Note: the PDK is modified. The flow below ran on ASAP7 with modified .lib files, in which the cells' delays, pin capacitances and power were randomly rescaled. The results are therefore not those of the original ASAP7. The other PDK files (.lef, .gds, wire RC) are unchanged.

$ cat config.mk
export PLATFORM = asap7
export DESIGN_NAME = reg_scoreboard_flat
export DESIGN_NICKNAME = d
export VERILOG_FILES = /design/src/rtl/reg_scoreboard_if.sv /design/src/rtl/reg_scoreboard.sv /design/src/flat_wrapper.sv
export SDC_FILE = /design/constraint.sdc
export NUM_CORES = 1
export LEC_CHECK = 0
export BUFFER_PORTS_ARGS = -buffer_cell BUFx3_ASAP7_75t_R
export CORE_UTILIZATION = 55
export CORNER = TC
export CTS_CLUSTER_SIZE = 30
export DETAILED_ROUTE_END_ITERATION = 12
export PLACE_DENSITY = 0.79
export SYNTH_ARGS = -nofsm -noshare
export SYNTH_HDL_FRONTEND = slang
export SYNTH_SLANG_ARGS = --single-unit
export TC_NLDM_LIB_FILES = /design/modified/asap7sc7p5t_AO_RVT_TT_nldm_211120.lib /design/modified/asap7sc7p5t_INVBUF_RVT_TT_nldm_220122.lib /design/modified/asap7sc7p5t_OA_RVT_TT_nldm_211120.lib /design/modified/asap7sc7p5t_SIMPLE_RVT_TT_nldm_211120.lib /design/modified/asap7sc7p5t_SEQ_RVT_TT_nldm_220123.lib
$ cat constraint.sdc
# times in ps, capacitances in fF
create_clock -name clk -period 1330 [get_ports clk]
set_input_delay 266 -clock clk [delete_from_list [all_inputs] [get_ports clk]]
set_output_delay 266 -clock clk [all_outputs]
set_load 10 [all_outputs]
$ cat src/rtl/reg_scoreboard_if.sv
// rtl/reg_scoreboard_if.sv - issue/retire/stall bundle between ID, WB and the scoreboard
// Purpose: groups the ID query/issue, WB retire and scoreboard status signals.
// Ports (master = pipeline side, slave = scoreboard):
//   rs1_id, rs2_id              ID source indices
//   issue_valid, issue_we       ID presents an instruction / it writes rd
//   issue_rd, issue_lat         destination index and result latency
//   wb_valid, wb_rd             WB retire strobe and index
//   stall                       combinational pipeline hold
//   busy_vec, busy_cnt          registered busy bits and their population count
interface reg_scoreboard_if #(
  parameter int NREG  = 32,
  parameter int LAT_W = 3
);
  logic [4:0]       rs1_id;
  logic [4:0]       rs2_id;
  logic             issue_valid;
  logic             issue_we;
  logic [4:0]       issue_rd;
  logic [LAT_W-1:0] issue_lat;
  logic             wb_valid;
  logic [4:0]       wb_rd;
  logic             stall;
  logic [NREG-1:0]  busy_vec;
  logic [5:0]       busy_cnt;

  modport master (
    output rs1_id, rs2_id, issue_valid, issue_we, issue_rd, issue_lat, wb_valid, wb_rd,
    input  stall, busy_vec, busy_cnt
  );

  modport slave (
    input  rs1_id, rs2_id, issue_valid, issue_we, issue_rd, issue_lat, wb_valid, wb_rd,
    output stall, busy_vec, busy_cnt
  );
endinterface

$ cat src/rtl/reg_scoreboard.sv
// rtl/reg_scoreboard.sv - in-flight destination tracker that stalls ID until operands are forwardable
// Purpose: holds issue while a source (RAW) or destination (WAW) has a result that
//   does not yet exist; the forwarding mux covers everything else.
// Ports:
//   clk     rising-edge clock
//   rst_n   asynchronous active-low reset
//   sb      reg_scoreboard_if.slave: issue/query and retire inputs, stall,
//           busy_vec and busy_cnt outputs
module reg_scoreboard #(
  parameter int NREG  = 32,
  parameter int LAT_W = 3
) (
  input logic            clk,
  input logic            rst_n,
  reg_scoreboard_if.slave sb
);

  logic [NREG-1:0]  busy;
  logic [LAT_W-1:0] cnt [NREG];
  logic [5:0]       busy_cnt_q;

  logic raw_hit;
  logic waw_hit;
  logic stall;
  logic accept;
  logic cnt_inc;
  logic cnt_dec;

  // A source is only a hazard while its countdown is running; cnt==0 means the
  // value already sits in MEM/WB and the forwarding mux can supply it.
  always_comb begin
    raw_hit = 1'b0;
    if (sb.rs1_id != 5'd0 && busy[sb.rs1_id] && cnt[sb.rs1_id] != '0) raw_hit = 1'b1;
    if (sb.rs2_id != 5'd0 && busy[sb.rs2_id] && cnt[sb.rs2_id] != '0) raw_hit = 1'b1;

    // Younger write may not finish before the older one to the same register.
    waw_hit = sb.issue_we && sb.issue_rd != 5'd0 && busy[sb.issue_rd] &&
              (cnt[sb.issue_rd] > sb.issue_lat);

    stall  = sb.issue_valid && (raw_hit || waw_hit);
    accept = sb.issue_valid && !stall && sb.issue_we && sb.issue_rd != 5'd0;

    cnt_inc = accept && !busy[sb.issue_rd];
    // A retire overridden by a same-register accept does not clear the bit.
    cnt_dec = sb.wb_valid && sb.wb_rd != 5'd0 && busy[sb.wb_rd] &&
              !(accept && sb.issue_rd == sb.wb_rd);
  end

  always_ff @(posedge clk or negedge rst_n) begin
    if (!rst_n) begin
      busy       <= '0;
      busy_cnt_q <= '0;
      for (int r = 0; r < NREG; r++) cnt[r] <= '0;
    end else begin
      // Entry 0 is never written, so x0 stays untracked.
      for (int r = 1; r < NREG; r++) begin
        if (accept && sb.issue_rd == 5'(r)) begin
          busy[r] <= 1'b1;
          cnt[r]  <= sb.issue_lat;
        end else if (sb.wb_valid && sb.wb_rd == 5'(r)) begin
          busy[r] <= 1'b0;
          cnt[r]  <= '0;
        end else if (busy[r] && cnt[r] != '0) begin
          cnt[r] <= cnt[r] - LAT_W'(1);
        end
      end

      case ({cnt_inc, cnt_dec})
        2'b10:   busy_cnt_q <= busy_cnt_q + 6'd1;
        2'b01:   busy_cnt_q <= busy_cnt_q - 6'd1;
        default: busy_cnt_q <= busy_cnt_q;
      endcase
    end
  end

  assign sb.stall    = stall;
  assign sb.busy_vec = busy;
  assign sb.busy_cnt = busy_cnt_q;

endmodule

$ cat src/flat_wrapper.sv
// flat-port wrapper written by rule: the top's interface ports become plain ports
module reg_scoreboard_flat 
#(
  parameter int NREG  = 32,
  parameter int LAT_W = 3
)
  (clk, rst_n, sb_rs1_id, sb_rs2_id, sb_issue_valid, sb_issue_we, sb_issue_rd, sb_issue_lat, sb_wb_valid, sb_wb_rd, sb_stall, sb_busy_vec, sb_busy_cnt);
  reg_scoreboard_if #(.NREG(NREG), .LAT_W(LAT_W)) sb_i ();
  input logic clk;
  input logic rst_n;
  input wire logic [$bits(sb_i.rs1_id)-1:0] sb_rs1_id;
  input wire logic [$bits(sb_i.rs2_id)-1:0] sb_rs2_id;
  input wire logic [$bits(sb_i.issue_valid)-1:0] sb_issue_valid;
  input wire logic [$bits(sb_i.issue_we)-1:0] sb_issue_we;
  input wire logic [$bits(sb_i.issue_rd)-1:0] sb_issue_rd;
  input wire logic [$bits(sb_i.issue_lat)-1:0] sb_issue_lat;
  input wire logic [$bits(sb_i.wb_valid)-1:0] sb_wb_valid;
  input wire logic [$bits(sb_i.wb_rd)-1:0] sb_wb_rd;
  output wire logic [$bits(sb_i.stall)-1:0] sb_stall;
  output wire logic [$bits(sb_i.busy_vec)-1:0] sb_busy_vec;
  output wire logic [$bits(sb_i.busy_cnt)-1:0] sb_busy_cnt;
  assign sb_i.rs1_id = sb_rs1_id;
  assign sb_i.rs2_id = sb_rs2_id;
  assign sb_i.issue_valid = sb_issue_valid;
  assign sb_i.issue_we = sb_issue_we;
  assign sb_i.issue_rd = sb_issue_rd;
  assign sb_i.issue_lat = sb_issue_lat;
  assign sb_i.wb_valid = sb_wb_valid;
  assign sb_i.wb_rd = sb_wb_rd;
  assign sb_stall = sb_i.stall;
  assign sb_busy_vec = sb_i.busy_vec;
  assign sb_busy_cnt = sb_i.busy_cnt;
  reg_scoreboard #(.NREG(NREG), .LAT_W(LAT_W)) u_core (.clk(clk), .rst_n(rst_n), .sb(sb_i));
endmodule
$ cat asap7_excerpts/config.mk
# Some lines of asap7/config.mk
# The design's config.mk overrides what is set with ?=.
export DONT_USE_CELLS          = *x1p*_ASAP7* *xp*_ASAP7*
export DONT_USE_CELLS          += SDF* ICG*
export PLACE_DENSITY ?= 0.60
export MIN_ROUTING_LAYER       ?= M2
export MIN_CLK_ROUTING_LAYER   ?= M4
export MAX_ROUTING_LAYER       ?= M7
$ cat asap7_excerpts/tech.lef
# Some lines of asap7/lef/asap7_tech_1x_201209.lef
LAYER M1
  TYPE ROUTING ;
  DIRECTION VERTICAL ;
  PITCH 0.036 ;
  WIDTH 0.018 ;
END M1
LAYER M2
  TYPE ROUTING ;
  DIRECTION HORIZONTAL ;
  WIDTH 0.018 ;
  PITCH 0.045 0.036 ;
END M2
LAYER M3
  TYPE ROUTING ;
  DIRECTION VERTICAL ;
  PITCH 0.036 ;
  WIDTH 0.018 ;
END M3
LAYER M4
  TYPE ROUTING ;
  DIRECTION HORIZONTAL ;
  PITCH 0.048 ;
  WIDTH 0.024 ;
END M4
LAYER M5
  TYPE ROUTING ;
  DIRECTION VERTICAL ;
  PITCH 0.048 ;
  WIDTH 0.024 ;
END M5
LAYER M6
  TYPE ROUTING ;
  DIRECTION HORIZONTAL ;
  PITCH 0.064 ;
  WIDTH 0.032 ;
END M6
LAYER M7
  TYPE ROUTING ;
  DIRECTION VERTICAL ;
  PITCH 0.064 ;
  WIDTH 0.032 ;
  TYPE ROUTING ;
  DIRECTION VERTICAL ;
END M7
# Some lines of asap7/lef/asap7sc7p5t_28_R_1x_220121a.lef
SITE asap7sc7p5t
  CLASS CORE ;
  SIZE 0.054 BY 0.270 ;
END asap7sc7p5t
$ cat asap7_excerpts/setRC.tcl
# Some lines of asap7/setRC.tcl
# Resistance in kohm and capacitance in fF, per um of wire. Final timing uses extracted values instead.
set_layer_rc -layer M2 -resistance 4.62311E-02 -capacitance 1.84542E-01
set_layer_rc -layer M3 -resistance 3.63251E-02 -capacitance 1.53955E-01
set_layer_rc -layer M4 -resistance 2.03083E-02 -capacitance 1.89434E-01
set_layer_rc -layer M5 -resistance 1.93005E-02 -capacitance 1.71593E-01
set_layer_rc -layer M6 -resistance 1.18619E-02 -capacitance 1.76146E-01
set_layer_rc -layer M7 -resistance 1.25311E-02 -capacitance 1.47030E-01
set_wire_rc -signal -resistance 3.23151E-02 -capacitance 1.73323E-01
set_wire_rc -clock -resistance 5.13971E-02 -capacitance 1.44549E-01
$ cat asap7_excerpts/modified/cells.lib
/* Modified .lib (not the original ASAP7 values) */
/* Excerpt of the modified library that the flow read. It holds, for a selection of cell families,
   the type with the most instances after synthesis of run 1. Some cells of the worst setup path
   after layout of run 1 are included. Delay tables are given for some arcs of that path, cut to the
   rows and columns near its slews and loads. Of an arc's conditions, only those that set its delay
   on the path are kept. The other tables are samples, cut to their first index points. All files
   have the units and conditions of the first. Other cells, attributes and tables are omitted. */
/* /design/modified/asap7sc7p5t_AO_RVT_TT_nldm_211120.lib (modified) */
library (asap7sc7p5t_AO_RVT_TT_nldm_211120) {
  delay_model : table_lookup;
  capacitive_load_unit (1,ff);
  leakage_power_unit : "1pW";
  time_unit : "1ps";
  voltage_unit : "1V";
  nom_voltage : 0.7;
  lu_table_template (delay_template_7x7_x1) {
    variable_1 : input_net_transition;
    variable_2 : total_output_net_capacitance;
  }
  power_lut_template (power_template_7x7_x1) {
    variable_1 : input_transition_time;
    variable_2 : total_output_net_capacitance;
  }
  cell (AO21x1_ASAP7_75t_R) {
    area : 0.08748;
    leakage_power () {
      value : 177.146;
    }
    pin (Y) {
      direction : output;
      function : "(A1 * A2) + (B)";
      internal_power () {
        related_pin : "B";
        when : "(!A1 * !A2)";
        rise_power (power_template_7x7_x1) {
          index_1 ("5, 10, 20");
          index_2 ("0.72, 1.44, 2.88");
          values ( \
            "0.0899541, 0.0935621, 0.0965161", \
            "0.0862517, 0.0896559, 0.0927184", \
            "0.082624, 0.0854931, 0.0893578" \
          );
        }
      }
    }
    pin (A1) {
      direction : input;
      capacitance : 0.739513;
      rise_capacitance : 0.739513;
      fall_capacitance : 0.728147;
    }
    pin (A2) {
      direction : input;
      capacitance : 0.758127;
      rise_capacitance : 0.758127;
      fall_capacitance : 0.757581;
    }
    pin (B) {
      direction : input;
      capacitance : 0.75908;
      rise_capacitance : 0.750798;
      fall_capacitance : 0.75908;
    }
  }
  cell (AO32x1_ASAP7_75t_R) {
    area : 0.11664;
    pin (Y) {
      direction : output;
      function : "(A1 * A2 * A3) + (B1 * B2)";
      timing () {
        related_pin : "A2";
        timing_sense : positive_unate;
        timing_type : combinational;
        when : "(A1 * A3 * B1 * !B2)";
        cell_fall (delay_template_7x7_x1) {
          index_1 ("5, 10, 20");
          index_2 ("0.72, 1.44, 2.88");
          values ( \
            "26.5146, 29.7533, 35.1654", \
            "27.8017, 31.039, 36.4629", \
            "30.2547, 33.505, 38.9184" \
          );
        }
      }
    }
    pin (A1) {
      direction : input;
      capacitance : 0.668191;
      rise_capacitance : 0.66302;
      fall_capacitance : 0.668191;
    }
    pin (A2) {
      direction : input;
      capacitance : 0.55444;
      rise_capacitance : 0.55444;
      fall_capacitance : 0.549532;
    }
    pin (A3) {
      direction : input;
      capacitance : 0.618885;
      rise_capacitance : 0.618885;
      fall_capacitance : 0.613198;
    }
    pin (B1) {
      direction : input;
      capacitance : 0.589258;
      rise_capacitance : 0.589258;
      fall_capacitance : 0.589239;
    }
    pin (B2) {
      direction : input;
      capacitance : 0.533507;
      rise_capacitance : 0.533507;
      fall_capacitance : 0.52598;
    }
  }
}
/* /design/modified/asap7sc7p5t_INVBUF_RVT_TT_nldm_220122.lib (modified) */
library (asap7sc7p5t_INVBUF_RVT_TT_nldm_211120) {
  lu_table_template (delay_template_7x7_x1) {
    variable_1 : input_net_transition;
    variable_2 : total_output_net_capacitance;
  }
  cell (BUFx2_ASAP7_75t_R) {
    area : 0.0729;
    leakage_power () {
      value : 145.976;
    }
    pin (Y) {
      direction : output;
      function : "A";
    }
    pin (A) {
      direction : input;
      capacitance : 0.544965;
      rise_capacitance : 0.544965;
      fall_capacitance : 0.544915;
    }
  }
  cell (BUFx6f_ASAP7_75t_R) {
    area : 0.1458;
    pin (Y) {
      direction : output;
      function : "A";
      timing () {
        related_pin : "A";
        timing_sense : positive_unate;
        timing_type : combinational;
        cell_fall (delay_template_7x7_x1) {
          index_1 ("80, 160, 320");
          index_2 ("46.08, 92.16");
          values ( \
            "57.0252, 80.306", \
            "68.3517, 91.647", \
            "84.3335, 107.42" \
          );
        }
      }
    }
    pin (A) {
      direction : input;
      capacitance : 1.22693;
      rise_capacitance : 1.22572;
      fall_capacitance : 1.22693;
    }
  }
  cell (INVx1_ASAP7_75t_R) {
    area : 0.04374;
    leakage_power () {
      value : 92.0858;
    }
    pin (Y) {
      direction : output;
      function : "!A";
      timing () {
        related_pin : "A";
        timing_sense : negative_unate;
        timing_type : combinational;
        cell_rise (delay_template_7x7_x1) {
          index_1 ("5, 10, 20");
          index_2 ("0.72, 1.44, 2.88");
          values ( \
            "5.04222, 7.18411, 11.3701", \
            "6.35053, 8.47961, 12.6384", \
            "8.46304, 11.1461, 15.4502" \
          );
        }
      }
    }
    pin (A) {
      direction : input;
      capacitance : 0.818305;
      rise_capacitance : 0.818305;
      fall_capacitance : 0.817934;
    }
  }
}
/* /design/modified/asap7sc7p5t_OA_RVT_TT_nldm_211120.lib (modified) */
library (asap7sc7p5t_OA_RVT_TT_nldm_211120) {
  lu_table_template (delay_template_7x7_x1) {
    variable_1 : input_net_transition;
    variable_2 : total_output_net_capacitance;
  }
  power_lut_template (power_template_7x7_x1) {
    variable_1 : input_transition_time;
    variable_2 : total_output_net_capacitance;
  }
  cell (OA211x2_ASAP7_75t_R) {
    area : 0.11664;
    leakage_power () {
      value : 182.213;
    }
    pin (Y) {
      direction : output;
      function : "(A1 * B * C) + (A2 * B * C)";
      internal_power () {
        related_pin : "C";
        when : "(!A1 * A2 * B)";
        rise_power (power_template_7x7_x1) {
          index_1 ("5, 10, 20");
          index_2 ("1.44, 2.88, 5.76");
          values ( \
            "0.162381, 0.167715, 0.17453", \
            "0.160681, 0.166135, 0.173417", \
            "0.159469, 0.164505, 0.17135" \
          );
        }
      }
    }
    pin (A1) {
      direction : input;
      capacitance : 0.47833;
      rise_capacitance : 0.473461;
      fall_capacitance : 0.47833;
    }
    pin (A2) {
      direction : input;
      capacitance : 0.50657;
      rise_capacitance : 0.506318;
      fall_capacitance : 0.50657;
    }
    pin (B) {
      direction : input;
      capacitance : 0.385936;
      rise_capacitance : 0.385936;
      fall_capacitance : 0.379798;
    }
    pin (C) {
      direction : input;
      capacitance : 0.396365;
      rise_capacitance : 0.396365;
      fall_capacitance : 0.387939;
    }
  }
  cell (OA22x2_ASAP7_75t_R) {
    area : 0.1458;
    pin (Y) {
      direction : output;
      function : "(A1 * B1) + (A1 * B2) + (A2 * B1) + (A2 * B2)";
      timing () {
        related_pin : "A2";
        timing_sense : positive_unate;
        timing_type : combinational;
        when : "(!A1 * B1 * !B2)";
        cell_fall (delay_template_7x7_x1) {
          index_1 ("10, 20, 40");
          index_2 ("1.44, 2.88");
          values ( \
            "19.2626, 21.9625", \
            "21.6262, 24.3177", \
            "26.112, 28.8273" \
          );
        }
      }
    }
    pin (A1) {
      direction : input;
      capacitance : 0.53629;
      rise_capacitance : 0.529765;
      fall_capacitance : 0.53629;
    }
    pin (A2) {
      direction : input;
      capacitance : 0.574146;
      rise_capacitance : 0.574146;
      fall_capacitance : 0.573571;
    }
    pin (B1) {
      direction : input;
      capacitance : 0.490149;
      rise_capacitance : 0.490071;
      fall_capacitance : 0.490149;
    }
    pin (B2) {
      direction : input;
      capacitance : 0.543566;
      rise_capacitance : 0.543566;
      fall_capacitance : 0.536904;
    }
  }
  cell (OAI22x1_ASAP7_75t_R) {
    area : 0.1458;
    pin (Y) {
      direction : output;
      function : "(!A1 * !A2) + (!B1 * !B2)";
      timing () {
        related_pin : "A2";
        timing_sense : negative_unate;
        timing_type : combinational;
        when : "(!A1 * B1 * !B2)";
        cell_fall (delay_template_7x7_x1) {
          index_1 ("40, 80");
          index_2 ("0.72, 1.44, 2.88, 5.76");
          values ( \
            "12.6378, 15.1022, 19.196, 25.9166", \
            "16.1781, 19.4838, 25.1364, 33.9126" \
          );
        }
      }
    }
    pin (A1) {
      direction : input;
      capacitance : 1.04886;
      rise_capacitance : 1.03314;
      fall_capacitance : 1.04886;
    }
    pin (A2) {
      direction : input;
      capacitance : 1.18404;
      rise_capacitance : 1.18404;
      fall_capacitance : 1.18216;
    }
    pin (B1) {
      direction : input;
      capacitance : 0.959173;
      rise_capacitance : 0.957528;
      fall_capacitance : 0.959173;
    }
    pin (B2) {
      direction : input;
      capacitance : 1.09935;
      rise_capacitance : 1.09935;
      fall_capacitance : 1.08417;
    }
  }
}
/* /design/modified/asap7sc7p5t_SIMPLE_RVT_TT_nldm_211120.lib (modified) */
library (asap7sc7p5t_SIMPLE_RVT_TT_nldm_211120) {
  lu_table_template (delay_template_7x7_x1) {
    variable_1 : input_net_transition;
    variable_2 : total_output_net_capacitance;
  }
  cell (AND2x4_ASAP7_75t_R) {
    area : 0.1458;
    pin (Y) {
      direction : output;
      function : "(A * B)";
      timing () {
        related_pin : "B";
        timing_sense : positive_unate;
        timing_type : combinational;
        cell_fall (delay_template_7x7_x1) {
          index_1 ("80, 160, 320");
          index_2 ("2.88, 5.76, 11.52");
          values ( \
            "33.6778, 36.6392, 41.438", \
            "44.4575, 47.6643, 52.8756", \
            "59.5455, 63.3007, 68.9781" \
          );
        }
      }
    }
    pin (A) {
      direction : input;
      capacitance : 0.940994;
      rise_capacitance : 0.940994;
      fall_capacitance : 0.920129;
    }
    pin (B) {
      direction : input;
      capacitance : 0.907504;
      rise_capacitance : 0.906614;
      fall_capacitance : 0.907504;
    }
  }
  cell (AND3x1_ASAP7_75t_R) {
    area : 0.08748;
    leakage_power () {
      value : 85.646;
    }
    pin (Y) {
      direction : output;
      function : "(A * B * C)";
    }
    pin (A) {
      direction : input;
      capacitance : 0.542575;
      rise_capacitance : 0.541974;
      fall_capacitance : 0.542575;
    }
    pin (B) {
      direction : input;
      capacitance : 0.508774;
      rise_capacitance : 0.508774;
      fall_capacitance : 0.497813;
    }
    pin (C) {
      direction : input;
      capacitance : 0.508107;
      rise_capacitance : 0.508107;
      fall_capacitance : 0.496135;
    }
  }
  cell (FAx1_ASAP7_75t_R) {
    area : 0.20412;
    leakage_power () {
      value : 256.749;
    }
    pin (CON) {
      direction : output;
      function : "(!A * !B) + (!A * !CI) + (!B * !CI)";
      timing () {
        related_pin : "A";
        timing_sense : negative_unate;
        timing_type : combinational;
        cell_rise (delay_template_7x7_x1) {
          index_1 ("5, 10");
          index_2 ("0.72, 1.44, 2.88");
          values ( \
            "12.4348, 16.0824, 23.3379", \
            "13.4705, 17.153, 24.3996" \
          );
        }
      }
    }
    pin (SN) {
      direction : output;
      function : "(A * B * !CI) + (A * !B * CI) + (!A * B * CI) + (!A * !B * !CI)";
    }
    pin (A) {
      direction : input;
      capacitance : 2.37505;
      rise_capacitance : 2.37028;
      fall_capacitance : 2.37505;
    }
    pin (B) {
      direction : input;
      capacitance : 2.59572;
      rise_capacitance : 2.59462;
      fall_capacitance : 2.59572;
    }
    pin (CI) {
      direction : input;
      capacitance : 1.9428;
      rise_capacitance : 1.93999;
      fall_capacitance : 1.9428;
    }
  }
  cell (NAND2x1_ASAP7_75t_R) {
    area : 0.08748;
    leakage_power () {
      value : 146.889;
    }
    pin (Y) {
      direction : output;
      function : "(!A) + (!B)";
    }
    pin (A) {
      direction : input;
      capacitance : 1.29714;
      rise_capacitance : 1.29714;
      fall_capacitance : 1.2497;
    }
    pin (B) {
      direction : input;
      capacitance : 1.29733;
      rise_capacitance : 1.29538;
      fall_capacitance : 1.29733;
    }
  }
  cell (NAND2x2_ASAP7_75t_R) {
    area : 0.1458;
    pin (Y) {
      direction : output;
      function : "(!A) + (!B)";
      timing () {
        related_pin : "B";
        timing_sense : negative_unate;
        timing_type : combinational;
        cell_rise (delay_template_7x7_x1) {
          index_1 ("20, 40, 80");
          index_2 ("5.76, 11.52");
          values ( \
            "27.1337, 40.8742", \
            "35.7977, 49.994", \
            "48.6823, 66.6433" \
          );
        }
      }
    }
    pin (A) {
      direction : input;
      capacitance : 2.51789;
      rise_capacitance : 2.51789;
      fall_capacitance : 2.42028;
    }
    pin (B) {
      direction : input;
      capacitance : 2.67177;
      rise_capacitance : 2.66996;
      fall_capacitance : 2.67177;
    }
  }
  cell (NOR2x1_ASAP7_75t_R) {
    area : 0.08748;
    leakage_power () {
      value : 124.735;
    }
    pin (Y) {
      direction : output;
      function : "(!A * !B)";
      timing () {
        related_pin : "A";
        timing_sense : negative_unate;
        timing_type : combinational;
        cell_rise (delay_template_7x7_x1) {
          index_1 ("5, 10");
          index_2 ("0.72, 1.44, 2.88");
          values ( \
            "6.45732, 8.40936, 12.2549", \
            "7.50346, 9.4709, 13.3364" \
          );
        }
      }
    }
    pin (A) {
      direction : input;
      capacitance : 0.911238;
      rise_capacitance : 0.877006;
      fall_capacitance : 0.911238;
    }
    pin (B) {
      direction : input;
      capacitance : 0.925634;
      rise_capacitance : 0.925634;
      fall_capacitance : 0.923386;
    }
  }
  cell (OR3x1_ASAP7_75t_R) {
    area : 0.08748;
    leakage_power () {
      value : 164.973;
    }
    pin (Y) {
      direction : output;
      function : "(A) + (B) + (C)";
    }
    pin (A) {
      direction : input;
      capacitance : 0.721641;
      rise_capacitance : 0.721641;
      fall_capacitance : 0.719083;
    }
    pin (B) {
      direction : input;
      capacitance : 0.674736;
      rise_capacitance : 0.660926;
      fall_capacitance : 0.674736;
    }
    pin (C) {
      direction : input;
      capacitance : 0.675085;
      rise_capacitance : 0.659987;
      fall_capacitance : 0.675085;
    }
  }
  cell (OR4x1_ASAP7_75t_R) {
    area : 0.10206;
    pin (Y) {
      direction : output;
      function : "(A) + (B) + (C) + (D)";
      timing () {
        related_pin : "D";
        timing_sense : positive_unate;
        timing_type : combinational;
        cell_fall (delay_template_7x7_x1) {
          index_1 ("20, 40");
          index_2 ("0.72, 1.44, 2.88");
          values ( \
            "32.0347, 35.3388, 40.6825", \
            "34.7986, 38.093, 43.4097" \
          );
        }
      }
    }
    pin (A) {
      direction : input;
      capacitance : 0.727333;
      rise_capacitance : 0.727333;
      fall_capacitance : 0.722848;
    }
    pin (B) {
      direction : input;
      capacitance : 0.673263;
      rise_capacitance : 0.66011;
      fall_capacitance : 0.673263;
    }
    pin (C) {
      direction : input;
      capacitance : 0.668288;
      rise_capacitance : 0.655175;
      fall_capacitance : 0.668288;
    }
    pin (D) {
      direction : input;
      capacitance : 0.692023;
      rise_capacitance : 0.676846;
      fall_capacitance : 0.692023;
    }
  }
  cell (TIEHIx1_ASAP7_75t_R) {
    area : 0.04374;
    leakage_power () {
      value : 1.27141;
    }
    pin (H) {
      direction : output;
      function : "1";
    }
  }
  cell (XNOR2x2_ASAP7_75t_R) {
    area : 0.16038;
    leakage_power () {
      value : 198.691;
    }
    pin (Y) {
      direction : output;
      function : "(A * B) + (!A * !B)";
      timing () {
        related_pin : "A";
        timing_sense : positive_unate;
        timing_type : combinational;
        when : "B";
        cell_rise (delay_template_7x7_x1) {
          index_1 ("5, 10");
          index_2 ("1.44, 2.88");
          values ( \
            "18.3222, 21.4143", \
            "19.2882, 22.3799" \
          );
        }
      }
    }
    pin (A) {
      direction : input;
      capacitance : 0.933749;
      rise_capacitance : 0.929657;
      fall_capacitance : 0.933749;
    }
    pin (B) {
      direction : input;
      capacitance : 0.902734;
      rise_capacitance : 0.902734;
      fall_capacitance : 0.802339;
    }
  }
}
/* /design/modified/asap7sc7p5t_SEQ_RVT_TT_nldm_220123.lib (modified) */
library (asap7sc7p5t_SEQ_RVT_TT_nldm_220123) {
  lu_table_template (delay_template_7x7) {
    variable_1 : input_net_transition;
    variable_2 : total_output_net_capacitance;
  }
  power_lut_template (passive_power_template_7x1) {
    variable_1 : input_transition_time;
  }
  cell (DFFASRHQNx1_ASAP7_75t_R) {
    area : 0.37908;
    leakage_power () {
      value : 499.2;
    }
    pin (QN) {
      direction : output;
      function : "IQN";
      timing () {
        related_pin : "CLK";
        timing_sense : non_unate;
        timing_type : rising_edge;
        cell_rise (delay_template_7x7) {
          index_1 ("5, 10");
          index_2 ("0.72, 1.44");
          values ( \
            "57.4403, 63.2493", \
            "59.372, 65.1791" \
          );
        }
      }
    }
    pin (CLK) {
      direction : input;
      capacitance : 0.601769;
      rise_capacitance : 0.601769;
      fall_capacitance : 0.599425;
      internal_power () {
        when : "(!D * !RESETN * !SETN * !QN)";
        rise_power (passive_power_template_7x1) {
          index_1 ("5, 10");
          values ( \
            "0.352458, 0.348623" \
          );
        }
      }
    }
    pin (D) {
      direction : input;
      capacitance : 0.730183;
      rise_capacitance : 0.730183;
      fall_capacitance : 0.726382;
    }
    pin (RESETN) {
      direction : input;
      capacitance : 0.961727;
      rise_capacitance : 0.961727;
      fall_capacitance : 0.958521;
    }
    pin (SETN) {
      direction : input;
      capacitance : 1.40329;
      rise_capacitance : 1.40041;
      fall_capacitance : 1.40329;
    }
    ff (IQN,IQNN) {
      clear : "!SETN";
      clocked_on : "CLK";
      next_state : "!D";
      preset : "!RESETN";
    }
  }
}
Results with the modified .lib:
## Use of the excerpt's cells after synthesis of run 1

Cells by type:

| cell type | count | total area (um^2) |
|---|---|---|
| AO21x1 | 153 | 13.384 |
| NAND2x1 | 149 | 13.035 |
| INVx1 | 132 | 5.774 |
| DFFASRHQNx1 | 130 | 49.280 |
| OA211x2 | 129 | 15.047 |
| AND3x1 | 92 | 8.048 |
| OR3x1 | 90 | 7.873 |
| BUFx2 | 84 | 6.124 |
| NOR2x1 | 58 | 5.074 |
| OR4x1 | 24 | 2.449 |
| XNOR2x2 | 18 | 2.887 |
| AO32x1 | 12 | 1.400 |
| BUFx6f | 4 | 0.583 |
| OA22x2 | 4 | 0.583 |
| OAI22x1 | 2 | 0.292 |
| FAx1 | 1 | 0.204 |
| AND2x4 | 1 | 0.146 |
| NAND2x2 | 1 | 0.146 |
| TIEHIx1 | 1 | 0.044 |
| other types (26) | 272 | 31.741 |
| all cells | 1357 | 164.112 |

## Worst setup path after layout of run 1, arc by arc

Loads are pin plus wire capacitance. Wire resistance can move a delay away from a plain table lookup.

- Path type: input -> output
- Input arrival: 266.0 ps

Arc by arc:

| cell type | timing arc | edges | wire delay to the input (ps) | slew at the input (ps) | fanout | output load (fF) | cell delay (ps) | output arrival (ps) |
|---|---|---|---|---|---|---|---|---|
| BUFx3 | A to Y | fall to fall | 0.0 | 0.1 | 67 | 69.78 | 63.4 | 329.5 |
| BUFx6f | A to Y | fall to fall | 32.0 | 194.7 | 54 | 54.45 | 66.1 | 427.5 |
| AND2x4 | B to Y | fall to fall | 20.7 | 95.8 | 10 | 10.65 | 41.1 | 489.4 |
| NAND2x2 | B to Y | fall to rise | 4.4 | 27.9 | 9 | 7.51 | 34.0 | 527.7 |
| OAI22x1 | A2 to Y | rise to fall | 0.4 | 57.6 | 1 | 1.84 | 18.3 | 546.4 |
| OR4x1 | D to Y | fall to fall | 0.3 | 20.6 | 1 | 0.93 | 33.0 | 579.7 |
| OA22x2 | A2 to Y | fall to fall | 0.1 | 12.7 | 2 | 1.39 | 19.8 | 599.6 |
| AO32x1 | A2 to Y | fall to fall | 0.1 | 8.7 | 1 | 1.25 | 29.8 | 629.5 |
| AO211x2 | B to Y | fall to fall | 0.1 | 14.6 | 21 | 18.15 | 52.3 | 681.9 |
| AND2x2 | B to Y | fall to fall | 2.7 | 67.9 | 1 | 0.77 | 31.0 | 715.5 |
| BUFx3 | A to Y | fall to fall | 0.1 | 8.6 | 1 | 10.24 | 25.9 | 741.5 |

- Arrival: 742.8 ps
- Data required time: 1064.0 ps
- Path slack: 321.2 ps

Results with the modified .lib:
==> run summary, run 1 <==
Startpoint types: input pin
Post-Syn Area: 164 sq um
Hold Slack: 74.1 ps
Total chip power: 691 uW
Gr usage total: 15.6%
Worst setup EP type: output pin
Ant. Diodes: 0
Mean Syn Cell Area: 0.121 sq um
Setup Fix Bufs, Post-CTS: 0
Worst hold path depth: 2
VDD IR max: 1.29 mV
Worst EP arrival: 743 ps
Routed wl M3: 2230 um
Final Max Slew Viols: 0
Reg clk slew, reported paths: 16 ps
Max clock buf depth: 2
Reg2Reg Setup Slack: 798 ps
Status: finished clean
Setup violations, final: 0
Clock Skews: 6.99 ps
Chip width: 19.3 um
Initial DRC Count: 553
Netlist cell types: 45
Slew @ Worst Pin: 285 ps
Leak: 0.172 uW
IO Port Bufs: 65
Vias after detailed routing: 14398
Cts hold-fix bufs: 0
Rows: 63
First-pass GRT wire length: 7040 um
CTS H-tree depth: 4
# DRC: 0
M4 wire len: 924 um
Wl on M2: 1430 um
DIE AREA: 371 sq um
Final hold viol count: 0
Worst-path fanout max: 67
Worst Setup Path Type: in -> out
DP HPWL: 3450 um
Num Clock Sinks: 130
DRT Wirelength: 4770 um
Total grt overflow: 0
Die height: 19.3 um
Flops & latches, synth: 130
RSZ-0062 raised after global routing: no
Part of the cycle the worst path needs: 75.9%
Vias per cell: 8.95
Fmax: 991 MHz
Vias in the first global route: 12193
Sequential-to-total area share from yosys stat: 30.0%
I/O pin count: 67
Max-cap violations: 0
CTS tree: done
RD Place Congestion: 0.675
Nets: 1498
Initial Util: 56.0%
Largest net degree at the start of global routing: 68
First-pass iteration count of the detailed router: 4
Area Growth Syn to Fin: 7.06%
R2R depth: 11
Ys async rst share: 100%
Total CTS buffers: 17
Total negative setup slack: 0 ps
Fillers: 1602
Ys Warns: 1
Post-CTS sizing: 0
Drt wl/cell: 2.97 um
Gate Count Post-Synth: 1357
PD cells: 3940 mW/mm^2
Primary FF master, synth: DFFASRHQNx1
Core area: 293 sq um
Slew HR: 11.0%
Number of nets still failing antenna checks after routing: 0
Root buf cell: BUFx4
Hold WC Path Type: reg -> reg
Final min period: 1009 ps
Clock Latency Late Sink: 82 ps
Share of cells above drive strength 1: 25.7%
Req. time, crit path: 1064 ps
## routing by layer
layer | global-route usage, % | vias to the layer above
M7 | 0 | -
M6 | 0 | 0
M1 | - | 4931
M2 | 36.0 | 7607
M5 | 4.32 | 2
M3 | 30.5 | 1673
M4 | 5.91 | 185
## cells by family (layout without fill, tap and decap cells)
logic type	after synthesis	in the layout	share of synthesized area [%]
buf+inv	239	235	9.01
fa+ha+maj	2	2	0.204
xor+xnor	30	30	2.93
simple gates	528	528	29.5
other cells	2	131	0.0533
compound gates	426	426	28.3
flops	130	130	30.0
## cell usage after synthesis (all sizes together) (33+ instances only)
cell type  count  share of area (%)
AND2          43                2.3
AO21         153                8.2
AND3          92                4.9
NOR2          58                3.1
NAND2        150                8.0
INV          134                3.6
BUF          105                5.4
OA211        129                9.2
AND4          33                2.1
OR3           90                4.8
OA21          51                3.2
DFFASRHQN    130                 30
## placed cells by master (no fill, tap or decap), drive strengths merged
cell | Yosys | final
FA | 1 | 1
AO221 | 11 | 11
TIEHI | 1 | 130
NAND3 | 5 | 5
OR2 | 11 | 11
AO21 | 153 | 153
TIELO | 1 | 1
XNOR2 | 18 | 18
AND2 | 43 | 43
AOI211 | 7 | 7
AND4 | 33 | 33
OAI21 | 27 | 27
OA221 | 1 | 1
AOI21 | 9 | 9
XOR2 | 12 | 12
NOR2 | 58 | 58
DFFASRHQN | 130 | 130
OR5 | 15 | 15
NAND2 | 150 | 150
AO33 | 1 | 1
NOR3 | 6 | 6
AOI221 | 1 | 1
AO211 | 3 | 3
AND3 | 92 | 92
AO22 | 5 | 5
INV | 134 | 146
OA211 | 129 | 129
OR4 | 24 | 24
OA31 | 1 | 1
OA21 | 51 | 51
BUF | 105 | 89
AO32 | 12 | 12
OA22 | 4 | 4
OA33 | 2 | 2
OR3 | 90 | 90
MAJ | 1 | 1
AND5 | 1 | 1
AOI22 | 7 | 7
OAI22 | 2 | 2
## state kept, by name, summed over array words and instances, names as in the netlist
register            flops
u_core.cnt             93
u_core.sb.busy_vec     31
u_core.sb.busy_cnt      6
## layout make-up
cell class	count	area (sq um)	share of cell area, %
Tap cell	126	3.67	2.09
Multi-Input combinational cell	986	100	56.9
Inverter	134	5.89	3.35
Clock buffer	20	4.04	2.30
Clock inverter	12	0.962	0.548
Timing Repair Buffer	69	6.17	3.51
Sequential cell	130	49.3	28.0
Tie cell	131	5.73	3.26
## final timing paths
check | start | end
hold reg to reg | u_core.cnt[65] | u_core.cnt[65]
hold / removal | u_core.cnt[65] | u_core.cnt[65]
max in group asynchronous | rst_n | u_core.cnt[18]
setup / recovery | sb_issue_rd[1] | sb_stall
setup reg to reg | u_core.cnt[69] | u_core.cnt[37]
min in group asynchronous | rst_n | u_core.cnt[59]
## through the flow
stage	area, sq um	worst slack [ps]	utilization (%)	cells
detailed placement	171	350	58.3	1576
global placement	171	357	58.3	1576
finish	176	321	60.0	1608
CTS	176	352	60.0	1608
floorplan	170	512	-	1486
global route	176	322	60.0	1608
## where the power goes
group / total [uW] / switching (uW) / internal [uW]
clock network: 125 / 60.7 / 64.6
logic: 323 / 169 / 154
registers: 244 / 56.4 / 187
## worst max-delay path: stages
cell	delay (ps)
BUFx3	63
BUFx6f	66
AND2x4	41
NAND2x2	34
OAI22x1	18
OR4x1	33
OA22x2	20
AO32x1	30
AO211x2	52
AND2x2	31
BUFx3	26
Note: power is estimated with default switching activity, not from simulation.
==> run 2: changes to the inputs <==
clock period = 961 ps   (was 1330 ps; I/O delays follow)
Results with the modified .lib:
==> run 2 against run 1 <==
Effect of this change: hold slack got worse by 1.4 ps; die area unchanged; core utilization increased by 0.18 points; non-clock buffer count increased by 2; clock skew increased by 0.84 ps.
==> run summary, run 2 (synthesis gave the netlist of run 1 again) <==
Status: finished clean
Cell-by-cell trace of the critical path: BUFx3, NAND2x1, OAI22x1, OA211x2, OA22x2, AO32x1, AO211x2, AND2x2, BUFx3
Num Clock Sinks: 130
Vias per cell: 9.08
CP max stage delay: 126 ps
Post-Route Utilization: 60.1%
Final min period: 808 ps
Number of nets still failing antenna checks after routing: 0
Gr usage total: 15.5%
VDD IR max: 2.16 mV
Rows: 63
Core area: 293 sq um
Most common cell after layout, fill and taps aside: AO21x1
Reg-to-reg critical path startpoint: u_core.sb.busy_vec[6]
Cts hold-fix bufs: 0
Critical Path End: sb_stall
Startpoint types: input pin
Clock Skews: 7.83 ps
R2R depth: 11
Total grt overflow: 0
Delay-heaviest family, CP: simple AND/OR/NAND/NOR gates
Root buf cell: BUFx4
PD cells: 5500 mW/mm^2
Reg clk slew, reported paths: 16 ps
Clock Latency Late Sink: 85 ps
Worst path depth: 9
DRT Wirelength: 4800 um
First-pass iteration count of the detailed router: 4
Initial Util: 56.0%
Setup violations, final: 0
Worst EP arrival: 616 ps
Max-cap violations: 0
Chip width: 19.3 um
Slew HR: 24.3%
Req. time, crit path: 769 ps
Largest register FFs: 93
Vias after detailed routing: 14610
Initial DRC Count: 491
CTS tree: done
Total CTS buffers: 17
Commonest non-fill, non-tap cells in the layout: AO21x1 (153), NAND2x1 (149), INVx1 (132)
Max clock buf depth: 2
DIE AREA: 371 sq um
Fmax: 1240 MHz
Final Max Slew Viols: 0
# DRC: 0
DP HPWL: 3490 um
Post-CTS sizing: 0
Die height: 19.3 um
Share of cells above drive strength 1: 25.8%
CTS H-tree depth: 4
Setup Fix Bufs, Post-CTS: 0
Part of the cycle the worst path needs: 84.1%
IO Port Bufs: 65
Leak: 0.173 uW
Hold WC Path Type: reg -> reg
Slowest stage cell, crit path: NAND2x1
Drt wl/cell: 2.98 um
Largest net degree at the start of global routing: 71
Nets: 1500
Slew @ Worst Pin: 242 ps
Worst Path Buf+Inv: 2
Vias in the first global route: 12345
Final hold viol count: 0
Worst-path fanout max: 45
Biggest register: u_core.cnt
RD Place Congestion: 0.662
I/O pin count: 67
Total negative setup slack: 0 ps
Worst setup EP type: output pin
Worst Setup Path Type: in -> out
CP startpoint: sb_issue_rd[1]
Cell mode on critical path: BUFx3
Critical R2R Capture: u_core.cnt[20]
Ant. Diodes: 0
Reg2Reg Setup Slack: 408 ps
Area Growth Syn to Fin: 7.38%
RSZ-0062 raised after global routing: no
First-pass GRT wire length: 7000 um
==> run 2: changes by cell type in the layout (fill, tap and decap cells not counted) <==
cell and change:
INVx5 +2, BUFx24 +1, INVx4 -3, BUFx6f +1
==> run 2: power by group <==
| part | internal, uW | switching, uW |
|---|---|---|
| sequential | 259 | 78.1 |
| clock | 97.9 | 86.0 |
| combinational | 213 | 235 |
==> run 2: through the flow <==
step                area [sq um]  hold WS [ps]  cells  setup slack [ps]  power [uW]
floorplan                    170          68.0   1486               291         719
detailed placement           171          71.6   1578               188         780
global placement             171          71.5   1578               193         775
CTS                          176          71.3   1609               188         962
global route                 176          72.1   1609               164         991
finish                       176          72.8   1609               153         969
==> run 2: worst reg2reg max path, stage delays in order, from the launching register on <==
cell and delay, ps:
DFFASRHQNx1 106, NAND2x1 20, OA211x2 28, OR4x1 30
OR2x2 19, AO33x2 39, AO32x1 32, AO211x2 52
OR3x1 85, BUFx3 64, NOR2x1 30, AO21x1 24
==> run 2: cell type report <==
type / count / area [sq um]
timing repair buffer: 71 / 6.40
multi-input combinational: 986 / 100
tie: 131 / 5.73
fill: 1635 / 117
sequential: 130 / 49.3
clock buffer: 20 / 4.39
tap: 126 / 3.67
clock inverter: 11 / 0.904
inverter: 134 / 5.89
==> run 2: worst min path at each step <==
stage | startpoint | endpoint | cells after the start | slack, ps
floorplan | u_core.cnt[65] | u_core.cnt[65] | 2 | 68
global placement | u_core.cnt[65] | u_core.cnt[65] | 2 | 71
detailed placement | u_core.cnt[65] | u_core.cnt[65] | 2 | 72
CTS | u_core.cnt[65] | u_core.cnt[65] | 2 | 71
global route | u_core.cnt[65] | u_core.cnt[65] | 2 | 72
finish | u_core.cnt[65] | u_core.cnt[65] | 2 | 73
==> run 2: routing by layer <==
layer  wire, um  track usage [%]  vias to the layer above
M7            0                0                        -
M6            8                0                        0
M5          184             4.88                        6
M4          831             5.04                      171
M3         2290             30.6                     1615
M2         1480             35.6                     7884
M1            -                -                     4934
==> run 3: changes to the inputs <==
clock period = 810 ps   (was 961 ps; I/O delays follow)
Results with the modified .lib:
==> run 3 against run 2 <==
Effect of this change: cell count increased by 0.37%; hold slack better by 2.2 ps; via count shrank 1.3%; worst setup slack lost 33 ps; wire length increased by 0.10%; largest cell class unchanged; sequential cell count is the same; register-to-register slack worse by 110 ps; combinational power is 19% higher.
==> run summary, run 3 (synthesis gave the netlist of run 1 again) <==
Slew @ Worst Pin: 236 ps
Max clock buf depth: 2
Clock share of power: 19.9%
Worst Setup Slack, final: 119 ps
Worst EP arrival: 529 ps
Fmax: 1450 MHz
Status: finished clean
Ant. Diodes: 0
Gr usage total: 15.7%
Core area: 293 sq um
Area Growth Syn to Fin: 7.93%
Commonest non-fill, non-tap cells in the layout: AO21x1 (153), NAND2x1 (149), INVx1 (132)
Number of nets still failing antenna checks after routing: 0
P_int: 690 uW
Initial Util: 56.0%
Max-cap violations: 0
Reg clk slew, reported paths: 15 ps
Sw Pwr: 472 uW
Dpl ws: 137 ps
Comb power frac: 45.9%
Chip width: 19.3 um
Post-CTS sizing: 0
Worst setup EP type: output pin
Register share of total power: 34.2%
PD cells: 6560 mW/mm^2
Nets: 1505
Vias in the first global route: 12571
RD Place Congestion: 0.659
RSZ-0062 raised after global routing: no
Worst-path fanout max: 38
Sw Ratio: 40.6%
Part of the cycle the worst path needs: 85.3%
Total grt overflow: 0
Vias per cell: 8.93
DRT Wirelength: 4800 um
Worst Setup Path Type: in -> out
Clock Skews: 6.14 ps
First-pass iteration count of the detailed router: 5
Cts hold-fix bufs: 0
Num Clock Sinks: 130
# DRC: 0
Clock Latency Late Sink: 82 ps
Final min period: 691 ps
VDD IR max: 2.49 mV
Final hold viol count: 0
Vias after detailed routing: 14415
Post-Route Utilization: 60.4%
DIE AREA: 371 sq um
Root buf cell: BUFx4
Rows: 63
Drt wl/cell: 2.97 um
CTS tree: done
Setup Fix Bufs, Post-CTS: 0
IO Port Bufs: 65
Leak: 0.175 uW
First-pass GRT wire length: 7080 um
CTS H-tree depth: 4
Total CTS buffers: 17
Startpoint types: input pin
I/O pin count: 67
Req. time, crit path: 648 ps
Share of cells above drive strength 1: 26.1%
Most common cell after layout, fill and taps aside: AO21x1
Largest register FFs: 93
Initial DRC Count: 461
Biggest register: u_core.cnt
Hold WC Path Type: reg -> reg
Largest net degree at the start of global routing: 71
Total negative setup slack: 0 ps
Slew HR: 26.2%
Setup violations, final: 0
DP HPWL: 3490 um
Final Max Slew Viols: 0
Die height: 19.3 um
-- run 3: changes by cell type in the layout (fill, tap and decap cells not counted) --
cell / delta
BUFx3: +6
INVx4: +1
BUFx24: +1
INVx5: -1
INVx2: -1
-- run 3: cell type report --
cell class | count | area, sq um
clock buffer | 22 | 4.91
clock inverter | 10 | 0.831
fill | 1647 | 116
inverter | 134 | 5.89
multi-input combinational | 986 | 100
sequential | 130 | 49.3
tap | 126 | 3.67
tie | 131 | 5.73
timing repair buffer | 76 | 6.84
-- run 3: per-layer routing --
metal	wire length, um	vias up	GRT usage, %
M1	-	4945	-
M2	1460	7778	35.5
M3	2340	1536	32.1
M4	866	152	5.68
M5	144	4	3.37
M6	0	0	0
M7	0	-	0
-- run 3: metrics by stage --
step,instance area (sq um),hold WS [ps],power (uW),cells
floorplan,170,68.0,853,1486
global placement,171,73.7,919,1583
detailed placement,171,74.0,925,1583
CTS,177,73.5,1150,1615
global route,177,75.6,1190,1615
finish,177,74.9,1160,1615
-- run 3: final timing paths --
check	from	endpoint	slack, ps	cells past startpoint
setup / recovery	sb_issue_rd[0]	sb_stall	119	10
hold / removal	u_core.cnt[83]	u_core.cnt[83]	75	2
setup reg to reg	u_core.cnt[24]	u_core.cnt[84]	302	11
hold reg to reg	u_core.cnt[83]	u_core.cnt[83]	75	2
max in group asynchronous	rst_n	u_core.cnt[14]	567	2
min in group asynchronous	rst_n	u_core.cnt[79]	90	1
-- run 3: worst max-delay path: stages --
cell,delay [ps]
BUFx3,42
INVx1,78
OA211x2,59
OA21x2,18
OR5x1,39
OA221x2,27
MAJx2,18
AO211x2,25
AND2x2,18
BUFx3,25
-- run 3: power groups by stage --
| stage | clock network [uW] | registers (uW) | logic (uW) |
|---|---|---|---|
| final | 231 | 397 | 533 |
| after global routing | 237 | 401 | 549 |
| after CTS | 231 | 396 | 527 |
| after detailed placement | 0 | 400 | 525 |
| after global placement | 0 | 398 | 520 |
| after floorplan | 0 | 375 | 478 |
